<file path="src/rtl/irq_priority_encoder.sv">
// Registered 8-to-3 priority encoder. Rising request edges latch into a pending register.
// The highest unmasked pending index is presented with a valid/acknowledge handshake.
module irq_priority_encoder (
  input  logic       Clk,
  input  logic       Reset,
  input  logic [7:0] Req,
  input  logic [7:0] Mask,
  input  logic       En,
  input  logic       Ack,
  output logic [2:0] Code,
  output logic       Valid,
  output logic [7:0] Pend
);

  typedef enum logic [0:0] {StIdle, StPresent} state_e;

  state_e     state_q, state_d;
  logic [7:0] req_prev_q;
  logic [7:0] pend_q, pend_d;
  logic [2:0] code_q, code_d;
  logic       valid_q, valid_d;

  logic [7:0] req_event;
  logic [7:0] eligible;
  logic [7:0] clr;
  logic [2:0] top_idx;

  assign req_event = Req & ~req_prev_q;
  assign eligible  = pend_q & ~Mask;

  // Ascending scan so the highest set bit is the last one written.
  always_comb begin
    top_idx = 3'd0;
    for (int i = 0; i < 8; i++) begin
      if (eligible[i]) begin
        top_idx = 3'(i);
      end
    end
  end

  always_comb begin
    state_d = state_q;
    code_d  = code_q;
    valid_d = valid_q;
    clr     = 8'h00;
    unique case (state_q)
      StIdle: begin
        if (En && (eligible != 8'h00)) begin
          state_d = StPresent;
          code_d  = top_idx;
          valid_d = 1'b1;
        end
      end
      StPresent: begin
        if (Ack) begin
          state_d = StIdle;
          valid_d = 1'b0;
          clr     = 8'h01 << code_q;
        end
      end
      default: begin
        state_d = StIdle;
        valid_d = 1'b0;
      end
    endcase
    // A new event on a bit being cleared keeps that bit pending.
    pend_d = (pend_q & ~clr) | req_event;
  end

  always_ff @(posedge Clk) begin
    req_prev_q <= Req;
    if (Reset) begin
      state_q <= StIdle;
      pend_q  <= 8'h00;
      code_q  <= 3'd0;
      valid_q <= 1'b0;
    end else begin
      state_q <= state_d;
      pend_q  <= pend_d;
      code_q  <= code_d;
      valid_q <= valid_d;
    end
  end

  assign Code  = code_q;
  assign Valid = valid_q;
  assign Pend  = pend_q;

endmodule

</file>
<file path="config.mk">
export PLATFORM = ihp-sg13g2
export DESIGN_NAME = irq_priority_encoder
export DESIGN_NICKNAME = d
export VERILOG_FILES = /design/src/rtl/irq_priority_encoder.sv
export SDC_FILE = /design/constraint.sdc
export NUM_CORES = 1
export LEC_CHECK = 0
export ABC_AREA = 1
export BUFFER_PORTS_ARGS = -buffer_cell sg13g2_buf_1
export CAP_MARGIN = 40
export CELL_PAD_IN_SITES_DETAIL_PLACEMENT = 0
export CELL_PAD_IN_SITES_GLOBAL_PLACEMENT = 1
export CORE_MARGIN = 24
export CORE_UTILIZATION = 42
export DETAILED_ROUTE_END_ITERATION = 16
export PLACE_DENSITY = 0.94
export RECOVER_POWER = 100
export SLEW_MARGIN = 10
export SYNTH_ARGS = -nofsm -noshare
export SYNTH_HDL_FRONTEND = slang
export SYNTH_SLANG_ARGS = --single-unit
</file>
<file path="constraint.sdc">
create_clock -name Clk -period 1.35 [get_ports Clk]
set_input_delay 0.2025 -clock Clk [delete_from_list [all_inputs] [get_ports Clk]]
set_output_delay 0.2025 -clock Clk [all_outputs]
set_load 0.01 [all_outputs]
</file>
-- After elaboration in Yosys (flattened, before gate mapping)
Index checks and enable logic that the tools add are counted.
- equality and inequality tests: 2
- shift operators: 1
- muxes and demuxes: 15
- bitwise gates (word level): 8
- reductions and logical operators: 4
- operators by type and width (operator ; number):
    $and 8x8->8 ; 3
    $not 8->8 ; 3
    $mux 3 ; 6
    $mux 8 ; 2
    $or 8x8->8 ; 1
    $reduce_bool 8->1 ; 1
    $shl 1x3->8 const A ; 1
    $mux 1 ; 5
    $ne 2x2->1 const B ; 2
    $pmux 1 s2 ; 2
    $reduce_and 2->1 ; 2
    $logic_and 1x1->1 ; 1
    $not 1->1 ; 1
- flip-flop bits (word level): 21
- input port bits: 20
- output and inout port bits: 12
- word-level logic and storage cells: 35

-- Depth between registers and ports, before layout
Gate-level depths: netlist (run 1).
- depth after elaboration: 9
- mapped depth: 10

-- Worst setup path before layout (run 1)
No wires, ideal clock.
- path kind: input -> register
- from: input Mask[6]
- to: register code_q[1], in the netlist Code[1]
- library setup time: 120 ps
- arrival time: 668 ps
- setup slack: 562 ps
- cell stages on the path: 8
- path buffers: 0
- cell sequence: nand2b_2 -> nand2_2 -> nor2_2 -> nand2_2 -> nand3_1 -> nand2_1 -> nand2_1 -> nor2b_1
- word-level cells in the longest chain between the ends: 5
- elaborated cells between the ends (all ways): 7
- ends and longest elaborated chain (what ; line ; source):
    start, declared ; 7 ; input logic [7:0] Mask,
    $not 8->8 * ; 29 ; assign eligible = pend_q & ~Mask;
    $and 8x8->8 * ; 29 ;
    $reduce_bool 8->1 ; 48 ; if (En && (eligible != 8'h00)) begin
    $logic_and 1x1->1 ; 48 ;
    $reduce_and 2->1 (no source line) ; n/a ;
    end signal, assigned ; 80 ; code_q <= code_d;
    end, declared ; 20 ; logic [2:0] code_q, code_d;
Every way passes the cells marked *; elsewhere a longest branch is shown, timed or not.
A chain may end at the register's enable or synchronous reset.

-- Worst setup path in the final report (run 1)
- from: register pend_q[3], in the netlist Pend[3]
- to: register code_q[0], in the netlist Code[0]
- word-level cells in the longest chain between the ends: 6
- elaborated cells between the ends (all ways): 9
- ends and longest elaborated chain (what ; line ; source):
    start, declared ; 19 ; logic [7:0] pend_q, pend_d;
    start signal, assigned ; 79 ; pend_q <= pend_d;
    $and 8x8->8 * ; 29 ;
    $mux 3 (5 in series) ; 35 ; if (eligible[i]) begin
Marked as above.

==> results of run 1 <==
-- layer usage --
metal	vias to the layer above	GRT usage
Metal5	-	0
Metal1	445	-
Metal4	0	0
Metal3	17	0.06093
Metal2	295	0.1097
-- path summary, 6_finish.rpt --
check | depth (start not counted) | endpoint | start | slack (ps)
worst max-delay path | 8 | Code[0] | Pend[3] | 430
worst min-delay path | 1 | req_prev_q[5] | Req[5] | 90
worst max register to register | 8 | Code[0] | Pend[3] | 430
worst min register to register | 2 | Valid | Valid | 300
-- Yosys cell counts --
master    number  area [sq um]
buf_4          1         14.52
inv_2          2         14.52
nor2_2         2         21.77
inv_1          9         48.99
nand4_1        1         10.89
o21ai_1        8         72.58
nand2b_1       9         81.65
nand3b_1       1         12.70
nor2b_1        1         9.072
nor2_1         6         43.55
tiehi          1         7.258
nand2b_2       3         43.55
nand2_1       20         145.2
a21o_1         1         12.70
nand2_2        6         65.32
nand3_1        2         18.14
a21oi_1       11         99.79
dfrbpq_1      21          1029
-- state kept, by name, summed over array words and instances (netlist names) --
| name | cells |
|---|---|
| state_q | 1 |
| Pend | 8 |
| Valid | 1 |
| Code | 3 |
| req_prev_q | 8 |
-- per-stage QoR --
| stage | hold WS [ps] | total power, mW | area (sq um) |
|---|---|---|---|
| CTS | 74.25 | 1.254 | 2175 |
| global placement | 287.6 | 1.037 | 2114 |
| floorplan | 234.7 | 0.9896 | 1896 |
| global route | 53.83 | 1.299 | 2165 |
| detailed placement | 285.5 | 1.040 | 2114 |
| finish | 85.54 | 1.240 | 2165 |
-- worst max-delay path: cells and delay by family (launching register included) --
family | cells | cell delay (ps)
DFF | 1 | 220
and+or+nand+nor | 8 | 590
-- power groups by stage --
stage                     registers [mW]  logic [mW]  clock network (mW)
after floorplan                    0.913      0.0767                   0
after global placement             0.910       0.127                   0
after detailed placement           0.911       0.129                   0
after CTS                          0.896       0.130               0.228
after global routing               0.898       0.146               0.255
final                              0.896       0.125               0.218
-- cell families after synthesis --
group / share of synthesized area
and+or+nand+nor: 0.2580
DFF: 0.5876
AOI/OAI and AO/OA: 0.1057
buffers and inverters: 0.04456
other: 0.004145
-- area by class of cell --
class                   count  area (sq um)  share of cell area
tie cells                  21         152.4             0.07041
clock inverters             3         16.33            0.007544
clock buffers               5         45.36             0.02096
multi-input cells          71         626.0              0.2892
flip-flops and latches     21          1029              0.4753
repair buffers             32         232.2              0.1073
inverters                  11         63.50             0.02934
==> key figures, run 1 <==
Route
  – Top layer in use: Metal4
  – WL Metal2: a little under 2 mm
  – DRT antenna net count: 0
  – Via-to-Cell Ratio: approximately 4.6
  – Metal4 WL: ~60 um
  – DRT iter0 DRCs: 59
  – Drt wl/cell: between 20 and 25 um
  – Final wirelength: approximately 3.3 mm
  – Metal3 WL post-DR: around 1.3 mm
  – DR pass1 iterations: 4
  – Via count: between 700 and 800
  – # DRC: 0

Global route
  – GRT Residual Overflow: 0
  – Largest net degree at the start of global routing: 7
  – Vias in the first global route: approximately 830
  – First-pass GRT wire length: approximately 5.4 mm
  – GR Util All Layers: 0.04118
  – Initial antenna violation count: 0

Placed design
  – Placed Instances: approximately 160
  – Post-DP HPWL: 2.851 mm
  – PortBufs: 31
  – Pre-CTS setup slack: about 400 ps
  – RD Place Congestion: around 0.5

Power and ir drop
  – Int Power: approximately 1.0 mW
  – Sequential share of power: 0.723
  – Clock power frac: 0.176
  – Max IR drop VDD: 4.411 mV
  – Leakage: roughly 110 nW
  – PD cells: 572.6 mW/mm^2
  – Switching power of the nets: ~0.23 mW
  – Net Sw Frac: 0.1854
  – Logic gate share of total power: 0.101

Clocking
  – CTS tree: built
  – Hold Buf Count CTS: 0
  – CTS buffer count: 5
  – Max Buffers Root-to-Sink: 2
  – Clock sink total: 21
  – Reg clk slew, reported paths: ~70 ps
  – Post_cts resized: 0
  – Root Driver: buf_2
  – # H-tree levels: 2
  – Post-CTS Setup Bufs: 0
  – Worst skew pair latency: 200 ps

Finish
  – Final layout net count: roughly 180
  – Commonest non-fill, non-tap cell in the layout: buf_1
  – Fraction of layout cells with a size suffix above 1: 0.09146
  – Final core occ: 0.5564
  – Syn-to-layout area delta: 23.63%
  – Antenna fix cells: 0
  – Final std cells w/o fill: between 150 and 200
  – Fill count: 248
  – Most frequent cells in the layout: buf_1, nand2_1, dfrbpq_1, tiehi, inv_1

Worst setup path
  – CP Max Fanout: 4
  – CP cell instances: nand2_1 > nand2_1 > nor2_1 > nand2_1 > nand3_1 > nand2_1 > nand2_1 > nor2_1
  – CP endpoint kind: register
  – WP data required: ~1400 ps
  – Crit-path slowest cell: dfrbpq_1
  – Critical Path Max Stage Delay: ~220 ps
  – Startpoint Class: register
  – Setup CP Type: register to register
  – CP dominant cell by count: nand2_1
  – CP Data Arrival Time: 1000 ps

Synth
  – Syn Inst Count: between 100 and 150
  – Post-Synthesis Cell Area: 0.001751 sq mm
  – FF+latch count, synth: 21
  – Number of library cell types mapped by synthesis: 18
  – Post-synthesis sequential area ratio: 0.5876
  – Avg Inst Size Synth: 16.68 sq um
  – Yosys warns: 1

Floorplanning
  – Die area: approximately 0.013 sq mm
  – Core footprint: approximately 0.0039 sq mm
  – I/O pins: 32
  – Initial Util: 0.4501
  – Rows: 16
  – Die Wd: roughly 110 um
  – # Taps: 0
  – Chip Height: around 110 um

Timing
  – Min cycle time layout: approximately 920 ps
  – Period utilization: 0.6789
  – Slack of the critical path: 433.5 ps
  – Final setup fails: 0
  – Fin. max-slew vios: 0
  – Fmax: around 1.1 GHz
  – RSZ-0062 raised after global routing: false
  – Final hold vios: 0
  – Setup TNS: 0 ps
  – Rel. slew slack: 0.9193
  – Clock skew: approximately 5.3 ps
  – Slew at the pin closest to its max-slew limit: approximately 200 ps
  – Max-fanout violation count: 0

Min path
  – HP Class: input pin to register

Flow run
  – Max-Cap Viols: 0

Outcome
  – Status: completed
Note: power is estimated with default switching activity, not from simulation.
==> run 2, diff against run 1 <==
- ABC_AREA: 1 -> 0
- CORE_UTILIZATION: 42 -> 39
- PLACE_DENSITY: 0.94 -> 0.89
- clock period: 1.35 -> 0.9 ns (I/O delays scaled with it)
==> key figures, run 2 <==
Global route
  – Largest net degree at the start of global routing: 8
  – GR Layer Usage Metal3: 0.04861
  – Most used routing layer: Metal2
  – Vias in the first global route: 814
  – Initial antenna violation count: 0
  – GR Util All Layers: 0.03980
  – Metal4 Track Usage GR: 0
  – GRT Residual Overflow: 0
  – Grt Metal2 use: 0.1193
  – First-pass GRT wire length: 5.148 mm

Placed design
  – Post-DP HPWL: between 2 and 3 mm
  – RD Place Congestion: ~0.49
  – PortBufs: 31
  – Placed Instances: ~160

Route
  – Via count: slightly below 800
  – # DRC: 0
  – DRT iter0 DRCs: 33
  – DR pass1 iterations: 4
  – Via-to-Cell Ratio: ~4.7
  – Final wirelength: between 3 and 4 mm
  – Drt wl/cell: 20.65 um
  – DRT antenna net count: 0

Worst setup path
  – Setup CP Type: register to register
  – CP endpoint kind: register
  – Startpoint Class: register
  – CP Data Arrival Time: roughly 1100 ps
  – CP Max Fanout: 7
  – R2R cell count: 6
  – CP dominant cell by count: nor2b_2
  – Reg2Reg Setup Slack: -80 ps
  – Critical Path Max Stage Delay: roughly 200 ps
  – Crit-path slowest cell: dfrbpq_2
  – WP data required: 980 ps
  – R2R Path Start: Pend[2]
  – Reg2reg end: Code[0]
  – CP cell instances: nor2b_2 > or4_1 > o21ai_1 > buf_2 > nor2b_2 > nor3_2

Min path
  – Worst Hold Path EP: req_prev_q[0]
  – Hold depth: 1
  – HP Class: input pin to register
  – Min-delay src: Req[0]

Floorplanning
  – Die Wd: 113.0 um
  – Die area: between 0.01 and 0.015 sq mm
  – Rows: 16
  – Chip Height: approximately 110 um
  – # Taps: 0
  – Core footprint: approximately 0.0039 sq mm
  – I/O pins: 32
  – Initial Util: 0.4199

Synth
  – Cell taking the most area after synthesis: dfrbpq_1
  – Post-synthesis sequential area ratio: 0.6251
  – Yosys warns: 1
  – Most common cell in the synthesized netlist: dfrbpq_1
  – Post-Synthesis Cell Area: roughly 0.0016 sq mm
  – Largest cells by area after synthesis: dfrbpq_1, nand2b_1, a21oi_1
  – Avg Inst Size Synth: 18.70 sq um
  – Top FF cell, synth: dfrbpq_1
  – Number of library cell types mapped by synthesis: 18
  – Syn Inst Count: roughly 90
  – FF+latch count, synth: 21
  – Synth top cells by count: dfrbpq_1, nand2b_1, a21oi_1
  – Synth top area share: 0.6251

Clocking
  – Max Buffers Root-to-Sink: 2
  – Post-CTS Setup Bufs: 0
  – Worst skew pair latency: about 200 ps
  – Clock sink total: 21
  – CTS tree: built
  – Reg clk slew, reported paths: roughly 70 ps
  – # H-tree levels: 2
  – CTS buffer count: 5
  – Root Driver: buf_2

Timing
  – Final setup fails: 4
  – Rel. slew slack: 0.9233
  – Min cycle time layout: 982.1 ps
  – Period utilization: 1.091
  – Fin. max-slew vios: 0
  – Max-fanout violation count: 0
  – Slew at the pin closest to its max-slew limit: ~190 ps
  – Clock skew: 8.995 ps
  – Slack of the critical path: -82.09 ps
  – Final hold vios: 0
  – Fmax: approximately 1 GHz
  – RSZ-0062 raised after global routing: true

Finish
  – Final core occ: 0.5782
  – Final std cells w/o fill: 167
  – Syn-to-layout area delta: 37.71%
  – Fill count: around 240
  – Fraction of layout cells with a size suffix above 1: 0.08383
  – Final layout net count: around 190
  – Most frequent cells in the layout: buf_1, tiehi, dfrbpq_1, nand2b_1, a21oi_1
  – Commonest non-fill, non-tap cell in the layout: buf_1
  – Multi-input gate area: 622.3 sq um
  – Antenna fix cells: 0
  – Sequential standard cell area: about 0.0010 sq mm

Outcome
  – Failing checks: negative setup slack
  – Status: finished, violations left

Flow run
  – Max-Cap Viols: 0

Power and ir drop
  – PD cells: just over 800 mW/mm^2
  – Leakage: between 100 and 150 nW
  – Max IR drop VDD: between 7 and 8 mV
-- run 2: changes by cell type after synthesis, sizes merged, moves of 2 or more --
| cell | previous run | this run |
|---|---|---|
| nand2 | 26 | 7 |
| inv | 11 | 0 |
| nor2 | 8 | 1 |
| nor2b | 1 | 8 |
| nand2b | 12 | 16 |
| a21oi | 11 | 13 |
| and2 | 0 | 2 |
| o21ai | 8 | 10 |
| or2 | 0 | 2 |
-- run 2: cells by family (layout without fill, tap and decap cells) --
group / after synthesis / count (layout) / synth area share
compound gates: 24 / 24 / 0.1345
buf+inv: 1 / 60 / 0.004410
flops: 21 / 21 / 0.6251
other cells: 1 / 21 / 0.004410
simple gates: 41 / 41 / 0.2315
-- run 2: metal layers --
layer / up-vias / wire (um)
Metal1: 451 / -
Metal2: 321 / 2206
Metal3: 20 / 1115
Metal4: 0 / 126
Metal5: - / 0
-- run 2: area by class of cell --
type	count	area share
Multi-Input combinational cell	65	0.2746
Timing Repair Buffer	52	0.1753
Sequential cell	21	0.4556
Clock inverter	3	0.007206
Tie cell	21	0.06725
Clock buffer	5	0.02002
-- run 2: worst max-delay path by stage --
stage                   end  cells past startpoint  startpoint
detailed placement  Code[0]                      6     Pend[3]
floorplan           Code[0]                      5     Pend[3]
finish              Code[0]                      6     Pend[2]
global route        Code[0]                      6     Pend[2]
global placement    Code[0]                      6     Pend[3]
CTS                 Code[0]                      6     Pend[2]
-- run 2: metrics by stage --
stage | power (mW) | TNS (ps) | area, sq um | hold slack [ps] | setup WS, ps
after floorplan | 1.459 | -246.6 | 1798 | 167.2 | -107.7
after global placement | 1.546 | -49.46 | 2156 | 230.0 | -29.29
after detailed placement | 1.552 | -152.5 | 2156 | 231.0 | -60.69
after CTS | 1.863 | -226.7 | 2217 | 11.70 | -73.53
after global routing | 1.933 | -467.3 | 2266 | 7.810 | -121.0
final | 1.859 | -266.5 | 2266 | 27.63 | -82.09
-- run 2: timing repair --
action | CTS | global route
resized for setup | 0 | 2
pin swaps | 3 | 0
endpoints found under the setup margin | 4 | 5
hold buffers | 0 | 2
hold endpoints to repair | 0 | 2
-- run 2: power by group --
group,switching [mW],total [mW],internal [mW]
logic,0.104,0.204,0.101
clock network,0.199,0.321,0.121
registers,0.0217,1.33,1.31
total,0.325,1.86,1.53
-- run 2: worst max-delay path, delay by kind of cell, from the launching register on --
kind	cells	cell delay, ps
AOI/OAI and AO/OA	1	90
and+or+nand+nor	4	450
buffers and inverters	1	130
DFF	1	200
